[src/rtl/apb_regfile_slave_pkg.sv]
// Shared types and constants for the APB register-file completer.
// Holds the FSM state encoding and the fixed register indices.
package apb_slave_pkg;

  typedef enum logic {IDLE, ACCESS} apb_slv_state_e;

  localparam int          REG_ID_IDX   = 0;
  localparam int          REG_XFER_IDX = 1;
  localparam logic [31:0] MISS_RDATA   = 32'h0;

endpackage

[src/rtl/apb_regfile_slave.sv]
// APB completer with a word-addressed register bank, fixed wait states,
// a read-only ID word at index 0 and a read-only transfer counter at index 1.
module apb_regfile_slave
  import apb_slave_pkg::*;
#(
  parameter int          NUM_REGS    = 16,
  parameter int          WAIT_CYCLES = 2,
  parameter logic [31:0] BASE_ADDR   = 32'h0000_0000,
  parameter logic [31:0] ID_VALUE    = 32'hA9B0_0001
) (
  input  logic        clk,
  input  logic        rst_n,
  input  logic        psel,
  input  logic        penable,
  input  logic        pwrite,
  input  logic [31:0] paddr,
  input  logic [31:0] pwdata,
  output logic [31:0] prdata,
  output logic        pready
);

  localparam int IDX_W = $clog2(NUM_REGS);

  // Handshake: a transfer is a setup cycle (psel=1, penable=0) followed by
  // access cycles (psel=1, penable=1); it completes on the edge where
  // pready=1 is sampled together with psel & penable. Dropping psel in
  // the access phase abandons the transfer with no side effects.

  apb_slv_state_e state, state_d;
  logic [3:0]     cnt;
  logic [31:0]    xfer_cnt;
  logic [31:0]    addr_q;
  logic           write_q;
  logic [31:0]    wdata_q;
  logic [31:0]    regs [NUM_REGS];

  logic           setup, step, complete, abort;
  logic [31:0]    rd_addr;
  logic           rd_write;
  logic [IDX_W-1:0] rd_idx;
  logic           rd_hit;
  logic [31:0]    rd_data;
  logic           commit;
  logic [1:0]     unused_addr_lsb;

  assign unused_addr_lsb = paddr[1:0] ^ addr_q[1:0];

  always_comb begin
    state_d  = state;
    setup    = 1'b0;
    step     = 1'b0;
    complete = 1'b0;
    abort    = 1'b0;
    case (state)
      IDLE: begin
        if (psel && !penable) begin
          setup   = 1'b1;
          state_d = ACCESS;
        end
      end
      ACCESS: begin
        if (!psel) begin
          abort   = 1'b1;
          state_d = IDLE;
        end else if (penable && pready) begin
          complete = 1'b1;
          state_d  = IDLE;
        end else if (penable) begin
          step = 1'b1;
        end
      end
      default: state_d = IDLE;
    endcase
  end

  // With zero wait states pready rises on the setup edge, so the read value
  // must come straight from the bus rather than from the latched address.
  always_comb begin
    rd_addr  = (state == IDLE) ? paddr  : addr_q;
    rd_write = (state == IDLE) ? pwrite : write_q;
    rd_idx   = rd_addr[IDX_W+1:2];
    rd_hit   = (rd_addr[31:IDX_W+2] == BASE_ADDR[31:IDX_W+2]);
    rd_data  = MISS_RDATA;
    if (rd_write)
      rd_data = 32'h0;
    else if (rd_hit) begin
      if (rd_idx == IDX_W'(REG_ID_IDX))
        rd_data = ID_VALUE;
      else if (rd_idx == IDX_W'(REG_XFER_IDX))
        rd_data = xfer_cnt;
      else
        rd_data = regs[rd_idx];
    end
  end

  always_ff @(posedge clk or negedge rst_n) begin
    if (!rst_n) begin
      state    <= IDLE;
      cnt      <= 4'd0;
      pready   <= 1'b0;
      prdata   <= 32'h0;
      xfer_cnt <= 32'h0;
      addr_q   <= 32'h0;
      write_q  <= 1'b0;
      wdata_q  <= 32'h0;
    end else begin
      state <= state_d;
      if (setup) begin
        addr_q  <= paddr;
        write_q <= pwrite;
        wdata_q <= pwdata;
        cnt     <= 4'(WAIT_CYCLES);
        pready  <= (WAIT_CYCLES == 0);
        prdata  <= (WAIT_CYCLES == 0) ? rd_data : 32'h0;
      end else if (step) begin
        cnt    <= cnt - 4'd1;
        pready <= (cnt == 4'd1);
        prdata <= (cnt == 4'd1) ? rd_data : 32'h0;
      end else if (complete) begin
        xfer_cnt <= xfer_cnt + 32'd1;
        pready   <= 1'b0;
        prdata   <= 32'h0;
      end else if (abort) begin
        pready <= 1'b0;
        prdata <= 32'h0;
      end
    end
  end

  // Indices 0 and 1 are read-only; only the RW range is ever written.
  assign commit = complete && write_q && rd_hit &&
                  (rd_idx != IDX_W'(REG_ID_IDX)) && (rd_idx != IDX_W'(REG_XFER_IDX));

  always_ff @(posedge clk or negedge rst_n) begin
    if (!rst_n) begin
      for (int i = 0; i < NUM_REGS; i++) regs[i] <= 32'h0;
    end else if (commit) begin
      regs[rd_idx] <= wdata_q;
    end
  end

endmodule

[config.mk]
export PLATFORM = asap7
export DESIGN_NAME = apb_regfile_slave
export DESIGN_NICKNAME = d
export VERILOG_FILES = /design/src/rtl/apb_regfile_slave_pkg.sv /design/src/rtl/apb_regfile_slave.sv
export SDC_FILE = /design/constraint.sdc
export NUM_CORES = 1
export LEC_CHECK = 0
export BUFFER_PORTS_ARGS = -buffer_cell BUFx4_ASAP7_75t_R
export CAP_MARGIN = 20
export CORE_MARGIN = 2.5
export CORE_UTILIZATION = 40
export CORNER = TC
export CTS_CLUSTER_SIZE = 10
export DETAILED_ROUTE_END_ITERATION = 10
export GPL_TIMING_DRIVEN = 0
export PLACE_DENSITY = 0.69
export SLEW_MARGIN = 10
export SYNTH_ARGS = -nofsm -noshare
export SYNTH_HDL_FRONTEND = slang
export SYNTH_SLANG_ARGS = --single-unit
[constraint.sdc]
# times in ps, capacitances in fF
create_clock -name clk -period 410 [get_ports clk]
set_input_delay 41 -clock clk [delete_from_list [all_inputs] [get_ports clk]]
set_output_delay 41 -clock clk [all_outputs]
set_load 1 [all_outputs]
[asap7_excerpts/config.mk]
# From asap7/config.mk (excerpt)
# A value set with ?= is a default, which the design's own settings replace.
export DONT_USE_CELLS          = *x1p*_ASAP7* *xp*_ASAP7*
export DONT_USE_CELLS          += SDF* ICG*
export IO_PLACER_H             ?= M4
export IO_PLACER_V             ?= M5
export MIN_ROUTING_LAYER       ?= M2
export MIN_CLK_ROUTING_LAYER   ?= M4
export MAX_ROUTING_LAYER       ?= M7
[asap7_excerpts/tech.lef]
# From asap7/lef/asap7_tech_1x_201209.lef (excerpt)
LAYER M2
  TYPE ROUTING ;
  DIRECTION HORIZONTAL ;
  WIDTH 0.018 ;
  PITCH 0.045 0.036 ;
END M2
LAYER M3
  TYPE ROUTING ;
  DIRECTION VERTICAL ;
  PITCH 0.036 ;
  WIDTH 0.018 ;
END M3
LAYER M4
  TYPE ROUTING ;
  DIRECTION HORIZONTAL ;
  PITCH 0.048 ;
  WIDTH 0.024 ;
END M4
LAYER M5
  TYPE ROUTING ;
  DIRECTION VERTICAL ;
  PITCH 0.048 ;
  WIDTH 0.024 ;
END M5
LAYER M6
  TYPE ROUTING ;
  DIRECTION HORIZONTAL ;
  PITCH 0.064 ;
  WIDTH 0.032 ;
END M6
LAYER M7
  TYPE ROUTING ;
  DIRECTION VERTICAL ;
  PITCH 0.064 ;
  WIDTH 0.032 ;
  TYPE ROUTING ;
  DIRECTION VERTICAL ;
END M7
# From asap7/lef/asap7sc7p5t_28_R_1x_220121a.lef (excerpt)
SITE asap7sc7p5t
  CLASS CORE ;
  SIZE 0.054 BY 0.270 ;
END asap7sc7p5t
[asap7_excerpts/setRC.tcl]
# From asap7/setRC.tcl (excerpt)
# Resistance in kohm and capacitance in fF, per um of wire. Final timing uses extracted values instead.
set_layer_rc -layer M2 -resistance 4.62311E-02 -capacitance 1.84542E-01
set_layer_rc -layer M3 -resistance 3.63251E-02 -capacitance 1.53955E-01
set_layer_rc -layer M4 -resistance 2.03083E-02 -capacitance 1.89434E-01
set_layer_rc -layer M5 -resistance 1.93005E-02 -capacitance 1.71593E-01
set_layer_rc -layer M6 -resistance 1.18619E-02 -capacitance 1.76146E-01
set_layer_rc -layer M7 -resistance 1.25311E-02 -capacitance 1.47030E-01
set_wire_rc -signal -resistance 3.23151E-02 -capacitance 1.73323E-01
set_wire_rc -clock -resistance 5.13971E-02 -capacitance 1.44549E-01
[asap7_excerpts/cells.lib]
/* Parts of the Liberty data used for synthesis and timing (excerpt, values as in the source). It
   holds, for a selection of cell families, the type with the most instances after synthesis (run
   1). It also covers part of the worst setup path after layout (run 1). Some of that path's arcs
   have their delay table, with only the index points near the path's slews and loads. All files
   have the units and conditions of the first. Other cells, attributes and tables are omitted. */
/* asap7/lib/NLDM/asap7sc7p5t_INVBUF_RVT_TT_nldm_220122.lib.gz */
library (asap7sc7p5t_INVBUF_RVT_TT_nldm_211120) {
  delay_model : table_lookup;
  capacitive_load_unit (1,ff);
  leakage_power_unit : "1pW";
  time_unit : "1ps";
  voltage_unit : "1V";
  nom_temperature : 25;
  nom_voltage : 0.7;
  operating_conditions (PVT_0P7V_25C) {
    process : 1;
    temperature : 25;
    voltage : 0.7;
  }
  lu_table_template (delay_template_7x7_x1) {
    variable_1 : input_net_transition;
    variable_2 : total_output_net_capacitance;
  }
  cell (BUFx12f_ASAP7_75t_R) {
    area : 0.26244;
    pin (Y) {
      direction : output;
      function : "A";
      max_capacitance : 368.64;
      timing () {
        related_pin : "A";
        timing_sense : positive_unate;
        timing_type : combinational;
        cell_fall (delay_template_7x7_x1) {
          index_1 ("10, 20");
          index_2 ("11.52, 23.04, 46.08, 92.16");
          values ( \
            "20.4883, 24.4453, 31.4325, 44.7167", \
            "23.9807, 27.9103, 34.9016, 48.1752" \
          );
        }
      }
    }
    pin (A) {
      direction : input;
      capacitance : 2.34288;
    }
  }
  cell (BUFx6f_ASAP7_75t_R) {
    area : 0.1458;
    pin (Y) {
      direction : output;
      function : "A";
      max_capacitance : 184.32;
      timing () {
        related_pin : "A";
        timing_sense : positive_unate;
        timing_type : combinational;
        cell_rise (delay_template_7x7_x1) {
          index_1 ("20, 40, 80");
          index_2 ("2.88, 5.76, 11.52");
          values ( \
            "19.7255, 22.1322, 26.3731", \
            "24.7103, 27.1907, 31.4782", \
            "31.5073, 34.1041, 38.4662" \
          );
        }
      }
    }
    pin (A) {
      direction : input;
      capacitance : 1.20287;
    }
  }
  cell (INVx1_ASAP7_75t_R) {
    area : 0.04374;
    leakage_power () {
      value : 51.1588;
    }
    pin (Y) {
      direction : output;
      function : "!A";
      max_capacitance : 46.08;
    }
    pin (A) {
      direction : input;
      capacitance : 0.619928;
    }
  }
}
/* asap7/lib/NLDM/asap7sc7p5t_OA_RVT_TT_nldm_211120.lib.gz */
library (asap7sc7p5t_OA_RVT_TT_nldm_211120) {
  lu_table_template (delay_template_7x7_x1) {
    variable_1 : input_net_transition;
    variable_2 : total_output_net_capacitance;
  }
  cell (OA31x2_ASAP7_75t_R) {
    area : 0.2187;
    pin (Y) {
      direction : output;
      function : "(A1 * B1) + (A2 * B1) + (A3 * B1)";
      max_capacitance : 92.16;
      timing () {
        related_pin : "A1";
        timing_sense : positive_unate;
        timing_type : combinational;
        cell_fall (delay_template_7x7_x1) {
          index_1 ("10, 20, 40");
          index_2 ("1.44, 2.88, 5.76");
          values ( \
            "25.5428, 29.086, 34.9003", \
            "27.5738, 31.1064, 36.925", \
            "31.0092, 34.6143, 40.5033" \
          );
        }
      }
    }
    pin (A1) {
      direction : input;
      capacitance : 0.881756;
    }
    pin (A2) {
      direction : input;
      capacitance : 0.886317;
    }
    pin (A3) {
      direction : input;
      capacitance : 1.06364;
    }
    pin (B1) {
      direction : input;
      capacitance : 0.5018;
    }
  }
}
/* asap7/lib/NLDM/asap7sc7p5t_SEQ_RVT_TT_nldm_220123.lib */
library (asap7sc7p5t_SEQ_RVT_TT_nldm_220123) {
  lu_table_template (delay_template_7x7) {
    variable_1 : input_net_transition;
    variable_2 : total_output_net_capacitance;
  }
  cell (DFFASRHQNx1_ASAP7_75t_R) {
    area : 0.37908;
    leakage_power () {
      value : 288.555;
    }
    pin (QN) {
      direction : output;
      function : "IQN";
      max_capacitance : 46.08;
      timing () {
        related_pin : "CLK";
        timing_sense : non_unate;
        timing_type : rising_edge;
        cell_fall (delay_template_7x7) {
          index_1 ("5, 10, 20");
          index_2 ("2.88, 5.76");
          values ( \
            "67.2161, 80.6453", \
            "68.9454, 82.3745", \
            "72.3062, 85.7377" \
          );
        }
      }
    }
    pin (CLK) {
      direction : input;
      capacitance : 0.462899;
    }
    pin (D) {
      direction : input;
      capacitance : 0.561679;
    }
    pin (RESETN) {
      direction : input;
      capacitance : 0.73979;
    }
    pin (SETN) {
      direction : input;
      capacitance : 1.07945;
    }
    ff (IQN,IQNN) {
      clear : "!SETN";
      clocked_on : "CLK";
      next_state : "!D";
      preset : "!RESETN";
    }
  }
}
/* asap7/lib/NLDM/asap7sc7p5t_SIMPLE_RVT_TT_nldm_211120.lib.gz */
library (asap7sc7p5t_SIMPLE_RVT_TT_nldm_211120) {
  lu_table_template (delay_template_7x7_x1) {
    variable_1 : input_net_transition;
    variable_2 : total_output_net_capacitance;
  }
  cell (NOR3x2_ASAP7_75t_R) {
    area : 0.2916;
    pin (Y) {
      direction : output;
      function : "(!A * !B * !C)";
      max_capacitance : 92.16;
      timing () {
        related_pin : "C";
        timing_sense : negative_unate;
        timing_type : combinational;
        cell_rise (delay_template_7x7_x1) {
          index_1 ("10, 20, 40");
          index_2 ("5.76, 11.52, 23.04");
          values ( \
            "22.4165, 33.8504, 56.6273", \
            "24.8371, 36.2898, 59.1034", \
            "28.8302, 40.5325, 63.308" \
          );
        }
      }
    }
    pin (A) {
      direction : input;
      capacitance : 2.66285;
    }
    pin (B) {
      direction : input;
      capacitance : 2.60414;
    }
    pin (C) {
      direction : input;
      capacitance : 2.40228;
    }
  }
  cell (OR4x1_ASAP7_75t_R) {
    area : 0.10206;
    leakage_power () {
      value : 88.8269;
    }
    pin (Y) {
      direction : output;
      function : "(A) + (B) + (C) + (D)";
      max_capacitance : 46.08;
    }
    pin (A) {
      direction : input;
      capacitance : 0.596175;
    }
    pin (B) {
      direction : input;
      capacitance : 0.551855;
    }
    pin (C) {
      direction : input;
      capacitance : 0.547777;
    }
    pin (D) {
      direction : input;
      capacitance : 0.567232;
    }
  }
  cell (OR5x2_ASAP7_75t_R) {
    area : 0.13122;
    pin (Y) {
      direction : output;
      function : "(A) + (B) + (C) + (D) + (E)";
      max_capacitance : 92.16;
      timing () {
        related_pin : "B";
        timing_sense : positive_unate;
        timing_type : combinational;
        cell_fall (delay_template_7x7_x1) {
          index_1 ("5, 10, 20, 40");
          index_2 ("5.76, 11.52");
          values ( \
            "63.8479, 76.7867", \
            "64.9469, 77.9017", \
            "67.0992, 80.049", \
            "71.4691, 84.4202" \
          );
        }
      }
    }
    pin (A) {
      direction : input;
      capacitance : 0.517105;
    }
    pin (B) {
      direction : input;
      capacitance : 0.469478;
    }
    pin (C) {
      direction : input;
      capacitance : 0.467634;
    }
    pin (D) {
      direction : input;
      capacitance : 0.469152;
    }
    pin (E) {
      direction : input;
      capacitance : 0.506193;
    }
  }
}
* Word level (Yosys, flattened, before mapping) *
Index checks and enable logic that the tools add are counted.

cells by class
  add/sub/neg operators = 2
  multiply operators = 0
  divide/modulo/power cells = 0
  magnitude comparators = 2
  equal/unequal tests = 3
  shift-type cells = 0
  multiplexer cells = 37
  bitwise gates (word level) = 4
  reductions and logical operators = 14

operator list
  kind                                                      count
  bitwise mux 512 bit                                       1
  2-to-1 mux 32 bit                                         13
  binary-select mux 32 bit (select 4 bit)                   1
  demux 32 bit (select 4 bit)                               1
  adder 32 x 1 -> 32 bit, second input constant             1
  logical NOT 26 bit                                        1
  2-to-1 mux 1 bit                                          18
  equality test 4 x 1 -> 1 bit, second input constant       2
  2-to-1 mux 4 bit                                          2
  nonzero test 4 bit                                        2
  logical AND 1 bit                                         7
  greater-or-equal comparator 5 bit, second input constant  1
  < comparator 5 x 1 -> 1 bit, second input constant        1
  inverter 4 -> 5 bit                                       1
  logical NOT 4 bit                                         1
  != test 4 x 1 -> 1 bit, second input constant             1
  subtractor 4 x 1 -> 4 bit, second input constant          1
  inverter 1 bit                                            3
  AND reduction 3 bit                                       1
  one-hot mux 1 bit (2 select lines)                        1
  nonzero test 2 bit                                        1
  logical NOT 1 bit                                         1

word-level totals
  bits in registers = 647
  bits in latches = 0
  RAM bits = 0
  ROM bits = 0
  input port bits = 69
  word-level logic and storage cells = 86
  memories = 0

* Logic depth before layout (Yosys ltp) *
Gate-level depths: netlist (run 1).

  depth in word-level cells = 12
  gate-level depth with buffers = 10
  mapped depth without buffers = 6

* Least setup slack after synthesis (run 1) *
Ideal clock, no wire load.

  path type = register to register
  from = register state
  to = register regs[385] (netlist bit)
  setup time = 18.8 ps
  arrival time = 360.1 ps
  required time = 391.2 ps
  path slack = 31.1 ps
  cell stages (with the launch flop) = 11
  buffers on the path = 5
  path through = DFFASRHQNx1 -> BUFx2 -> AND3x1 -> OA21x2 -> BUFx3 -> OR5x1 -> BUFx6f -> BUFx12f -> NOR3x2 -> BUFx3 -> OA21x2

between the ends
  word-level cells in the longest chain between the ends = 7
  elaborated cells on any way between the ends = 16
  those cells by class = 2 x order compare; 1 x eq/ne; 5 x mux; 1 x bitwise; 7 x reduce/logical

RTL lines
  what                                                                                                    RTL line                  RTL
  start, declared                                                                                         apb_regfile_slave.sv:29   apb_slv_state_e state, state_d;
  start signal, assigned                                                                                  apb_regfile_slave.sv:107  state <= state_d;
  2-to-1 mux 32 bit                                                                                       apb_regfile_slave.sv:79   rd_addr = (state == IDLE) ? paddr : addr_q;
  inverter 4 -> 5 bit (implied by the code)                                                               apb_regfile_slave.sv:138  regs[rd_idx] <= wdata_q;
  greater-or-equal comparator 5 bit (implied by the code) or < comparator 5 x 1 -> 1 bit (tied branches)  apb_regfile_slave.sv:138
  logical AND 1 bit (implied by the code)                                                                 apb_regfile_slave.sv:138
  2-to-1 mux 32 bit (implied by the code)                                                                 apb_regfile_slave.sv:138
  demux 32 bit (select 4 bit)                                                                             apb_regfile_slave.sv:138
  bitwise mux 512 bit                                                                                     apb_regfile_slave.sv:138
  end signal, assigned by index                                                                           apb_regfile_slave.sv:138
  end, declared                                                                                           apb_regfile_slave.sv:35   logic [31:0] regs [NUM_REGS];

Several ways; a longest one is shown, not always the timed one.
A chain may end at the register's enable or synchronous reset.

* Worst setup path in the final report (run 1) *
  from = register state
  to = register regs[268] (netlist bit)

The elaborated chain is that of the path after synthesis.

* Cells and area after synthesis (run 1), for the excerpt's cell types *
cells by type
  cell type                      count  total area (µm²)
  DFFASRHQNx1                    581    220.245
  INVx1                          526    23.007
  OR4x1                          480    48.989
  OA31x2                         19     4.155
  NOR3x2                         8      2.333
  BUFx6f                         6      0.875
  BUFx12f                        1      0.262
  types not in the excerpt (28)  1721   165.468
  all cells                      3342   465.335

* Cell delays on the worst setup path of the routed design (run 1) *
Loads are pin plus wire capacitance. Wire resistance can move a delay away from a plain table lookup.

launch
  path type = register to register
  launch clock arrival = 98.5 ps

arc by arc
  cell type    pins       edges         wire delay to the input (ps)  input transition (ps)  load capacitance (fF)  cell delay (ps)
  DFFASRHQNx1  CLK to QN  rise to fall  0.0                           10.7                   3.82                   73.4
  BUFx6f       A to Y     fall to fall  0.3                           45.6                   7.83                   31.8
  OR4x1        B to Y     fall to fall  0.6                           15.6                   1.32                   39.9
  OA31x2       A1 to Y    fall to fall  0.2                           18.4                   2.03                   28.6
  OR5x2        B to Y     fall to fall  0.3                           15.8                   8.48                   69.3
  BUFx6f       A to Y     fall to fall  6.9                           55.1                   9.12                   34.4
  BUFx12f      A to Y     fall to fall  2.1                           18.8                   26.85                  25.9
  NOR3x2       C to Y     fall to rise  7.5                           32.9                   8.30                   31.9
  BUFx6f       A to Y     rise to rise  0.8                           57.5                   8.88                   31.4
  OA21x2       A2 to Y    rise to rise  3.5                           22.6                   0.83                   24.2

at the end point
  arrival time = 511.6 ps
  required time = 485.3 ps
  path slack = -26.3 ps

==> results of run 1 <==
[Yosys cell counts (6+ instances only)]
| cell | number | share of area (%) |
|---|---|---|
| NAND2x1 | 39 | 0.73 |
| OR3x1 | 48 | 0.90 |
| OA21x2 | 453 | 9.9 |
| NOR3x2 | 8 | 0.50 |
| AOI21x1 | 20 | 0.50 |
| AND2x2 | 68 | 1.3 |
| OA22x2 | 43 | 1.3 |
| OA31x2 | 19 | 0.89 |
| INVx1 | 526 | 4.9 |
| NOR2x1 | 53 | 1.0 |
| XOR2x2 | 25 | 0.86 |
| AND4x1 | 20 | 0.44 |
| BUFx2 | 288 | 4.5 |
| OR2x2 | 35 | 0.66 |
| OR5x1 | 7 | 0.18 |
| AO21x1 | 256 | 4.8 |
| OAI22x1 | 68 | 2.1 |
| BUFx6f | 6 | 0.19 |
| NOR3x1 | 8 | 0.28 |
| XNOR2x2 | 6 | 0.21 |
| AO32x1 | 14 | 0.35 |
| AND3x1 | 180 | 3.4 |
| OR4x1 | 480 | 11 |
| BUFx3 | 48 | 0.90 |
| OAI21x1 | 28 | 0.70 |
| DFFASRHQNx1 | 581 | 47 |
[cell families (layout without fill, tap and decap cells)]
group,count (synthesis),after routing
flip-flops,581,581
buffers and inverters,871,1173
AND/OR/NAND/NOR,949,949
other,1,581
XOR/XNOR,31,31
AO/OA/AOI/OAI,909,909
[layout make-up]
class | instances | area (um2)
multi-input cells | 1889 | 195.9
tie cells | 581 | 25.41
clock inverters | 1 | 0.3208
repair buffers | 228 | 22.19
fillers | 5643 | 601.4
flip-flops and latches | 581 | 220.2
well taps | 313 | 9.127
plain buffers | 344 | 28.33
inverters | 526 | 23.04
clock buffers | 74 | 22.18
[metal layers]
layer / part of all wire [%] / track usage [%] / vias to the layer above
M4: 17 / 4.728 / 387
M5: 3.7 / 2.584 / 20
M2: 31 / 24.63 / 20780
M1: - / - / 12670
M6: 0.054 / 0 / 2
M7: 0.027 / 0 / -
M3: 48 / 22.45 / 3566
[per-stage QoR]
step	setup slack (ps)	cells
detailed placement	-91.64	4340
global placement	-250.1	4334
floorplan	31.10	3922
global route	-32.01	4537
finish	-26.28	4537
CTS	-15.81	4530
[how the worst max path moves through the flow]
stage	start	end	slack, ps	cells after the start
2_1_floorplan	state	regs[385]	31	10
3_3_place_gp	rst_n	regs[375]	-250	1
3_5_place_dp	state	regs[100]	-92	9
4_1_cts	state	regs[438]	-16	10
5_1_grt	state	regs[303]	-32	9
6_report	state	regs[268]	-26	9
[flip-flops by register name, summed over array words and instances (netlist names)]
signal,count
prdata,32
wdata_q,32
cnt,4
pready,1
state,1
write_q,1
addr_q,30
regs,448
xfer_cnt,32
[power breakdown]
part | internal (mW) | switching, mW
Combinational | 0.253 | 0.553
Sequential | 1.04 | 0.0282
Clock | 1.14 | 0.697
[worst max-delay path, stage by stage (launching register included)]
cell	delay, ps
DFFASRHQNx1	73
BUFx6f	32
OR4x1	40
OA31x2	29
OR5x2	69
BUFx6f	34
BUFx12f	26
NOR3x2	32
BUFx6f	31
OA21x2	24
[what timing repair did]
item	in CTS	in global routing
hold endpoints to repair	187	6
hold buffers	104	6
setup buffers	11	1
pin swaps	4	17
endpoints found under the setup margin	481	464
cloned	1	0
gates resized for setup	71	17
==> results.py, run 1 <==
metrics = {
    "setup_path": {
        "rr_worst_depth": 9,
        "endpoint_kind": "flip-flop",
        "r2r_end": "regs[268]",
        "criticalPathCategory": "reg -> reg",
        "worstPathMaxFanout": 10,
        "worstPathArrival_ps": 512,
        "r2r_start": "state",
        "rrSetupSlack_ps": -26,
        "cp-start-kind": "flip-flop",
        "cp.required_ps": 485,
    },
    "floorplanning": {
        "die_w_um": 39.11,
        "fp.dieArea_um2": 1529,
        "row_count": 125,
        "core_area_um2": 1148,
        "ioPinCount": 102,
        "start_util_pct": 40.53,
        "die_h_um": 39.11,
    },
    "clock_network": {
        "h-tree-depth": 3,
        "cts_sinks": 581,
        "clkTransAtPathRegs_ps": 11,
        "tritoncts": "built",
        "clk_latency_ps": 101,
        "clock-root-buffer": "BUFx8",
        "clockBufferDepth": 3,
        "numCtsBuffers": 68,
    },
    "synth": {
        "seq_area_frac_synth_pct": 47.33,
        "synth_xor_area_share_pct": 1.068,
        "yosys_warnings": 1,
        "synth_flop_cell": "DFFASRHQNx1",
        "synth_cells": 3342,
        "synth-compound-area-share_pct": 20.98,
        "synth_seq_cells": 581,
        "synthAdderAreaFrac_pct": 0,
        "yosys.cell_types.count": 35,
        "synth-simple-area-share_pct": 19.96,
        "synth_comb_area_leader": "compound AO/OA/AOI/OAI gates",
        "syn_area_um2": 465.3,
        "syn_avg_cell_area_um2": 0.1392,
        "async_reset_ff_share_pct": 100.0,
    },
    "global_routing": {
        "grt_usage_pct": 11.12,
        "grt_max_degree": 125,
        "grt_pass1_wl_mm": 20.61,
        "grt_overflow": 0,
        "grt_pass1_vias": 31630,
    },
    "power_and_ir_drop": {
        "powerDensity_nw_per_um2": 6777,
        "report.power.total_mw": 3.705,
        "ir_worst_vdd_mv": 3.846,
        "p_leak_nw": 439.2,
    },
    "finish": {
        "area_growth_syn_to_layout_pct": 17.49,
        "final_cell_mix": "581 x DFFASRHQNx1, 581 x TIEHIx1, 525 x INVx1",
        "post-route-util_pct": 47.62,
        "design_area_um2": 546.7,
        "final_nets": 4288,
        "n_antenna_cell": 0,
        "drive_gt1_share_pct": 31.18,
    },
    "place": {
        "gp_congestion": 0.6418,
        "hpwl_mm": 10.86,
        "io_buffer_count": 99,
        "place_area_um2": 512.7,
    },
    "routing": {
        "wl_m2_mm": 4.593,
        "wl_m4_mm": 2.505,
        "drc": 0,
        "route.vias.total": 37430,
        "drt_iter0_drc": 854,
        "m3_length_mm": 7.073,
        "drt.antenna.violating_nets": 0,
        "via_per_inst": 8.249,
        "routedWlPerCell_um": 3.246,
        "drt-total-wl_mm": 14.73,
        "firstDrtPassIters": 4,
    },
    "outcome": {
        "violations": "negative setup slack",
        "status": "finished, violations left",
    },
    "timing": {
        "relSlewSlack_pct": 7.658,
        "finalMaxSlewViolations": 0,
        "setup-violations-final": 456,
        "fin_skew_ps": 9.596,
        "rsz0062_at_grt": "true",
        "period_needed_ps": 436.3,
        "worst_pin_slew_ps": 295.5,
        "finalHoldViolCount": 0,
        "fin_tns_setup_ps": -5824,
        "post-route-period-util_pct": 106.4,
        "fmax_mhz": 2292,
        "layout_setup_ws_ps": -26.28,
        "fin_hold_ws_ps": 5.197,
    },
    "hold_path": {
        "whs_path_depth": 4,
        "hp-start": "pwdata[27]",
        "hold_path.class": "in -> reg",
        "hold_end": "wdata_q[27]",
    },
    "flow_run": {
        "cap_viol_max_count": 0,
    },
}
Power figures use the tool's default switching activity.
==> inputs of run 2 (changes only) <==
--- a/config.mk
+++ b/config.mk
@@ -12,7 +12,6 @@
 export CORNER = TC
 export CTS_CLUSTER_SIZE = 10
 export DETAILED_ROUTE_END_ITERATION = 10
-export GPL_TIMING_DRIVEN = 0
 export PLACE_DENSITY = 0.69
 export SLEW_MARGIN = 10
 export SYNTH_ARGS = -nofsm -noshare
==> constraint.sdc (replaced) <==
# times in ps, capacitances in fF
create_clock -name clk -period 410 [get_ports clk]
set_input_delay 0 -clock clk [delete_from_list [all_inputs] [get_ports clk]]
set_output_delay 0 -clock clk [all_outputs]
set_load 1 [all_outputs]
==> run 2 against run 1 <==
Net effect:
- the run now ends clean
- clock skew increased by 1.3 ps
- count of clock-buffer cells in the layout decreased by 4
- sequential power about the same
- clock power about the same
- via count decreased by 1.5%
- cell area increased by 1.0%
- worst setup slack improved by 27 ps
- cell count increased by 0.46%
- total power decreased by 1.2%
- first-iteration DRC count increased by 8.2%
- register-to-register slack improved by 27 ps
- critical endpoint is now prdata[21]
==> results.py, run 2 (synthesized netlist as in run 1, its figures left out) <==
metrics = {
    "setup_path": {
        "cp-start-kind": "flip-flop",
        "endpoint_kind": "flip-flop",
        "criticalPathCategory": "reg -> reg",
        "worstPathArrival_ps": 495,
        "worstPathMaxFanout": 22,
        "cp.required_ps": 496,
    },
    "timing": {
        "finalHoldViolCount": 0,
        "worst_pin_slew_ps": 287.6,
        "layout_setup_ws_ps": 1.006,
        "fin_skew_ps": 10.85,
        "fmax_mhz": 2445,
        "relSlewSlack_pct": 10.12,
        "finalMaxSlewViolations": 0,
        "period_needed_ps": 409.0,
        "rsz0062_at_grt": "true",
        "setup-violations-final": 0,
        "post-route-period-util_pct": 99.75,
    },
    "floorplanning": {
        "ioPinCount": 102,
        "row_count": 125,
        "core_area_um2": 1148,
        "start_util_pct": 40.53,
        "die_w_um": 39.11,
        "fp.dieArea_um2": 1529,
        "die_h_um": 39.11,
    },
    "finish": {
        "regMostFlops": "regs",
        "drive_gt1_share_pct": 31.40,
        "final_nets": 4308,
        "n_antenna_cell": 0,
        "fillCellCount": 5472,
        "largest_reg_flops": 448,
        "area_growth_syn_to_layout_pct": 18.67,
        "final_cell_mix": "581 x DFFASRHQNx1, 581 x TIEHIx1, 525 x INVx1",
    },
    "power_and_ir_drop": {
        "report.power.total_mw": 3.662,
        "switching_share_pct": 34.51,
        "clock_power_share_pct": 49.3,
        "power_frac_comb_pct": 21.7,
        "ir_worst_vdd_mv": 3.023,
        "p_int_mw": 2.398,
        "p_leak_nw": 449.4,
        "powerDensity_nw_per_um2": 6631,
        "power.switching_mw": 1.264,
        "seq_power_share_pct": 29.0,
    },
    "clock_network": {
        "clk_latency_ps": 104,
        "h-tree-depth": 3,
        "clock-root-buffer": "BUFx8",
        "tritoncts": "built",
        "cts_sinks": 581,
        "clockBufferDepth": 3,
        "numCtsBuffers": 68,
        "clkTransAtPathRegs_ps": 12,
    },
    "routing": {
        "route.vias.total": 36870,
        "firstDrtPassIters": 6,
        "drc": 0,
        "routedWlPerCell_um": 2.879,
        "drt_iter0_drc": 924,
        "drt-total-wl_mm": 13.12,
        "via_per_inst": 8.090,
        "drt.antenna.violating_nets": 0,
    },
    "place": {
        "io_buffer_count": 99,
        "gp_congestion": 0.5786,
        "dp_slack_ps": 15.79,
        "hpwl_mm": 8.270,
    },
    "global_routing": {
        "grt_pass1_wl_mm": 19.15,
        "grt_overflow": 0,
        "grt_pass1_vias": 31820,
        "grt_max_degree": 98,
        "grt_usage_pct": 9.914,
    },
    "outcome": {
        "status": "finished, final reports clean",
    },
    "hold_path": {
        "hold_path.class": "in -> async",
    },
    "flow_run": {
        "cap_viol_max_count": 0,
    },
}
-- run 2: path summary, 6_finish.rpt --
path / from / end / slack (ps) / cells after the start
max reg2reg: state / prdata[21] / 1 / 9
min in group clk: pwdata[9] / wdata_q[9] / 12 / 7
min: rst_n / prdata[20] / 9 / 6
min reg2reg: prdata[19] / prdata[19] / 58 / 1
max in group asynchronous: rst_n / regs[250] / 162 / 7
max: state / prdata[21] / 1 / 9
-- run 2: per-stage QoR --
stage               TNS, ps  util (%)  hold WS [ps]  cells  cell area [um2]
global route         -70.52     48.10         6.518   4558            552.2
global placement          0     44.14         9.973   4184            506.8
finish                    0     48.10         9.370   4558            552.2
CTS                       0     47.94        0.9731   4551            550.4
detailed placement        0     44.14         9.286   4184            506.8
floorplan                 0         -        -21.16   3922            490.7
-- run 2: repair_timing --
item,in CTS,in global routing
endpoints found under the setup margin,0,217
endpoints found under the hold margin,657,9
gates resized for setup,0,17
setup buffers,0,2
hold buffers,291,1
-- run 2: layout make-up --
| type | count | area [um2] | share of cell area (%) |
|---|---|---|---|
| sequential | 581 | 220.2 | 39.88 |
| multi-input combinational | 1889 | 195.9 | 35.47 |
| clock buffer | 70 | 20.89 | 3.783 |
| tie | 581 | 25.41 | 4.602 |
| timing repair buffer | 592 | 56.12 | 10.16 |
| inverter | 526 | 23.02 | 4.169 |
| tap | 313 | 9.127 | 1.653 |
| clock inverter | 6 | 1.516 | 0.2746 |
-- run 2: worst max-delay path, cell delays in order, from the launching register on --
cell and delay (ps):
DFFASRHQNx1 71, BUFx6f 31, NAND2x1 39, BUFx6f 42, BUFx3 43, AND3x1 30
AO21x1 18, OA22x2 23, AND4x1 52, OAI22x1 19
-- run 2: layer usage --
layer	vias up	track usage, %	wire length [um]
M1	12710	-	-
M2	20640	23.13	4304
M3	3263	20.85	6636
M4	263	2.262	1856
M5	0	1.883	326
M6	0	0	0
M7	-	0	0
-- run 2: power by group through the flow --
stage | registers (mW) | logic (mW) | clock network (mW)
final | 1.06 | 0.794 | 1.80
after global routing | 1.06 | 0.818 | 1.86
after CTS | 1.06 | 0.775 | 1.80
after detailed placement | 1.08 | 0.707 | 0
after global placement | 1.08 | 0.706 | 0
after floorplan | 1.08 | 0.529 | 0
==> inputs of run 3 (changes only) <==
--- a/config.mk
+++ b/config.mk
@@ -13,6 +13,7 @@
 export CTS_CLUSTER_SIZE = 10
 export DETAILED_ROUTE_END_ITERATION = 10
 export PLACE_DENSITY = 0.69
+export RECOVER_POWER = 25
 export SLEW_MARGIN = 10
 export SYNTH_ARGS = -nofsm -noshare
 export SYNTH_HDL_FRONTEND = slang
==> run 3 against run 2 <==
Net effect:
- the run now ends with max-slew violations, negative setup slack unresolved
- first-iteration DRC count rose by 0.65%
- combinational power about the same
- clock skew fell by 0.30 ps
- register-to-register slack worse by 2 ps
- die area unchanged
- sequential share of layout area hardly changed
- non-clock buffer count unchanged
- maximum frequency shrank 0.54%
- sequential power barely moved
- wire length hardly changed
- cell area about the same
- sequential cell count did not move
- largest cell class unchanged
==> results.py, run 3 (synthesized netlist as in run 1, its figures left out) <==
metrics = {
    "setup_path": {
        "criticalPathCategory": "reg -> reg",
        "crit_path_top_delay_cell": "DFFASRHQNx1",
        "cpPeakStageDelay_ps": 71,
        "rrSetupSlack_ps": -1,
        "path_buf_inv": 3,
        "r2r_end": "prdata[21]",
        "rr_worst_depth": 9,
        "r2r_start": "state",
        "endpoint_kind": "flip-flop",
        "path_cells": "BUFx6f -> NAND2x1 -> BUFx6f -> BUFx3 -> AND3x1 -> AO21x1 -> OA22x2 -> AND4x1 -> OAI22x1",
        "worstPathMaxFanout": 22,
        "cp.required_ps": 496,
        "worstPathArrival_ps": 497,
        "cp-start-kind": "flip-flop",
        "cp_common_cell": "BUFx6f",
        "cp_top_family": "simple AND/OR/NAND/NOR gates",
    },
    "clock_network": {
        "h-tree-depth": 3,
        "cts_sinks": 581,
        "clock-root-buffer": "BUFx8",
        "clk_latency_ps": 102,
        "clockBufferDepth": 3,
        "numCtsBuffers": 68,
        "tritoncts": "built",
        "clkTransAtPathRegs_ps": 11,
    },
    "global_routing": {
        "grt_overflow": 0,
        "grt_pass1_wl_mm": 19.15,
        "grt_max_degree": 98,
        "grt_usage_pct": 9.914,
        "grt_pass1_vias": 31820,
    },
    "routing": {
        "drt-total-wl_mm": 13.13,
        "route.vias.total": 36990,
        "m3_length_mm": 6.626,
        "wl_m4_mm": 1.881,
        "drc": 0,
        "drt_iter0_drc": 930,
        "via_per_inst": 8.116,
        "wl_m2_mm": 4.294,
        "drt.antenna.violating_nets": 0,
        "routedWlPerCell_um": 2.881,
        "firstDrtPassIters": 4,
    },
    "power_and_ir_drop": {
        "ir_worst_vdd_mv": 3.031,
        "power_frac_comb_pct": 21.7,
        "p_int_mw": 2.397,
        "switching_share_pct": 34.49,
        "seq_power_share_pct": 29.1,
        "p_leak_nw": 448.6,
        "power.switching_mw": 1.262,
        "clock_power_share_pct": 49.3,
        "powerDensity_nw_per_um2": 6631,
        "report.power.total_mw": 3.659,
    },
    "finish": {
        "regMostFlops": "regs",
        "final_cell_mix": "581 x DFFASRHQNx1, 581 x TIEHIx1, 525 x INVx1",
        "design_area_um2": 551.8,
        "n_antenna_cell": 0,
        "seqCellArea_um2": 220.2,
        "fillCellCount": 5474,
        "largest_reg_flops": 448,
        "multiInputGateArea_um2": 195.9,
        "drive_gt1_share_pct": 31.40,
        "final_nets": 4308,
        "area_growth_syn_to_layout_pct": 18.59,
    },
    "floorplanning": {
        "core_area_um2": 1148,
        "fp.dieArea_um2": 1529,
        "ioPinCount": 102,
        "row_count": 125,
        "die_h_um": 39.11,
        "start_util_pct": 40.53,
        "die_w_um": 39.11,
    },
    "timing": {
        "setup-violations-final": 1,
        "worst_pin_slew_ps": 520.3,
        "relSlewSlack_pct": -62.58,
        "fmax_mhz": 2432,
        "period_needed_ps": 411.2,
        "rsz0062_at_grt": "true",
        "finalHoldViolCount": 0,
        "finalMaxSlewViolations": 231,
        "post-route-period-util_pct": 100.3,
        "fin_hold_ws_ps": 11.68,
        "fin_skew_ps": 10.55,
        "layout_setup_ws_ps": -1.204,
    },
    "hold_path": {
        "whs_path_depth": 7,
        "hp-start": "pwdata[9]",
        "hold_end": "wdata_q[9]",
        "hold_path.class": "in -> reg",
    },
    "place": {
        "gp_congestion": 0.5786,
        "place_area_um2": 506.8,
        "io_buffer_count": 99,
        "hpwl_mm": 8.270,
    },
    "outcome": {
        "violations": "max-slew violations, negative setup slack",
        "status": "finished, violations left",
    },
    "flow_run": {
        "cap_viol_max_count": 0,
    },
}
-- run 3: changes by cell type in the layout (fill, tap and decap cells not counted) --
cell / delta
BUFx2: +7
BUFx3: -4
BUFx6f: -3
BUFx12: -1
BUFx4: +1
-- run 3: cell type report --
| class | count | share of cell area, % |
|---|---|---|
| Clock buffer | 70 | 3.786 |
| Clock inverter | 6 | 0.2748 |
| Inverter | 526 | 4.172 |
| Multi-Input combinational cell | 1889 | 35.50 |
| Sequential cell | 581 | 39.91 |
| Tap cell | 313 | 1.654 |
| Tie cell | 581 | 4.605 |
| Timing Repair Buffer | 592 | 10.10 |
-- run 3: per-stage QoR --
stage,util [%],instances,TNS (ps),worst slack [ps]
floorplan,-,3922,0,31.10
finish,48.06,4558,-1.204,-1.204
global placement,44.14,4184,0,16.52
CTS,47.94,4551,0,6.826
global route,48.06,4558,-70.52,-3.890
detailed placement,44.14,4184,0,15.79
-- run 3: tightest hold or removal path, delay by kind of cell --
family	cells	cell delay [ps]
and+or+nand+nor	1	19
AOI/OAI and AO/OA	1	16
buffers and inverters	5	91
-- run 3: worst max-delay path by stage --
stage                           from          to  slack [ps]  depth (start not counted)
after CTS                 addr_q[21]    regs[27]           7                          9
after global routing           state   regs[189]          -4                         10
after detailed placement       state    regs[26]          16                         10
final                          state  prdata[21]          -1                          9
after global placement         state    regs[27]          17                         10
after floorplan                state   regs[385]          31                         10
-- run 3: routing by layer --
| layer | part of all wire, % | track usage [%] | vias to the layer above |
|---|---|---|---|
| M1 | - | - | 12710 |
| M2 | 33 | 23.13 | 20640 |
| M3 | 50 | 20.85 | 3393 |
| M4 | 14 | 2.262 | 260 |
| M5 | 2.5 | 1.883 | 0 |
| M6 | 0 | 0 | 0 |
| M7 | 0 | 0 | - |
-- run 3: what timing repair did --
action,in CTS,in global routing
gates resized for setup,0,17
setup buffers,0,2
hold buffers,291,1
setup endpoints to repair,0,217
endpoints found under the hold margin,657,9
-- run 3: power by group through the flow --
stage               logic (mW)  registers [mW]  clock network [mW]
floorplan                0.529            1.08                   0
global placement         0.706            1.08                   0
detailed placement       0.707            1.08                   0
CTS                      0.775            1.06                1.80
global route             0.817            1.06                1.86
finish                   0.792            1.06                1.80
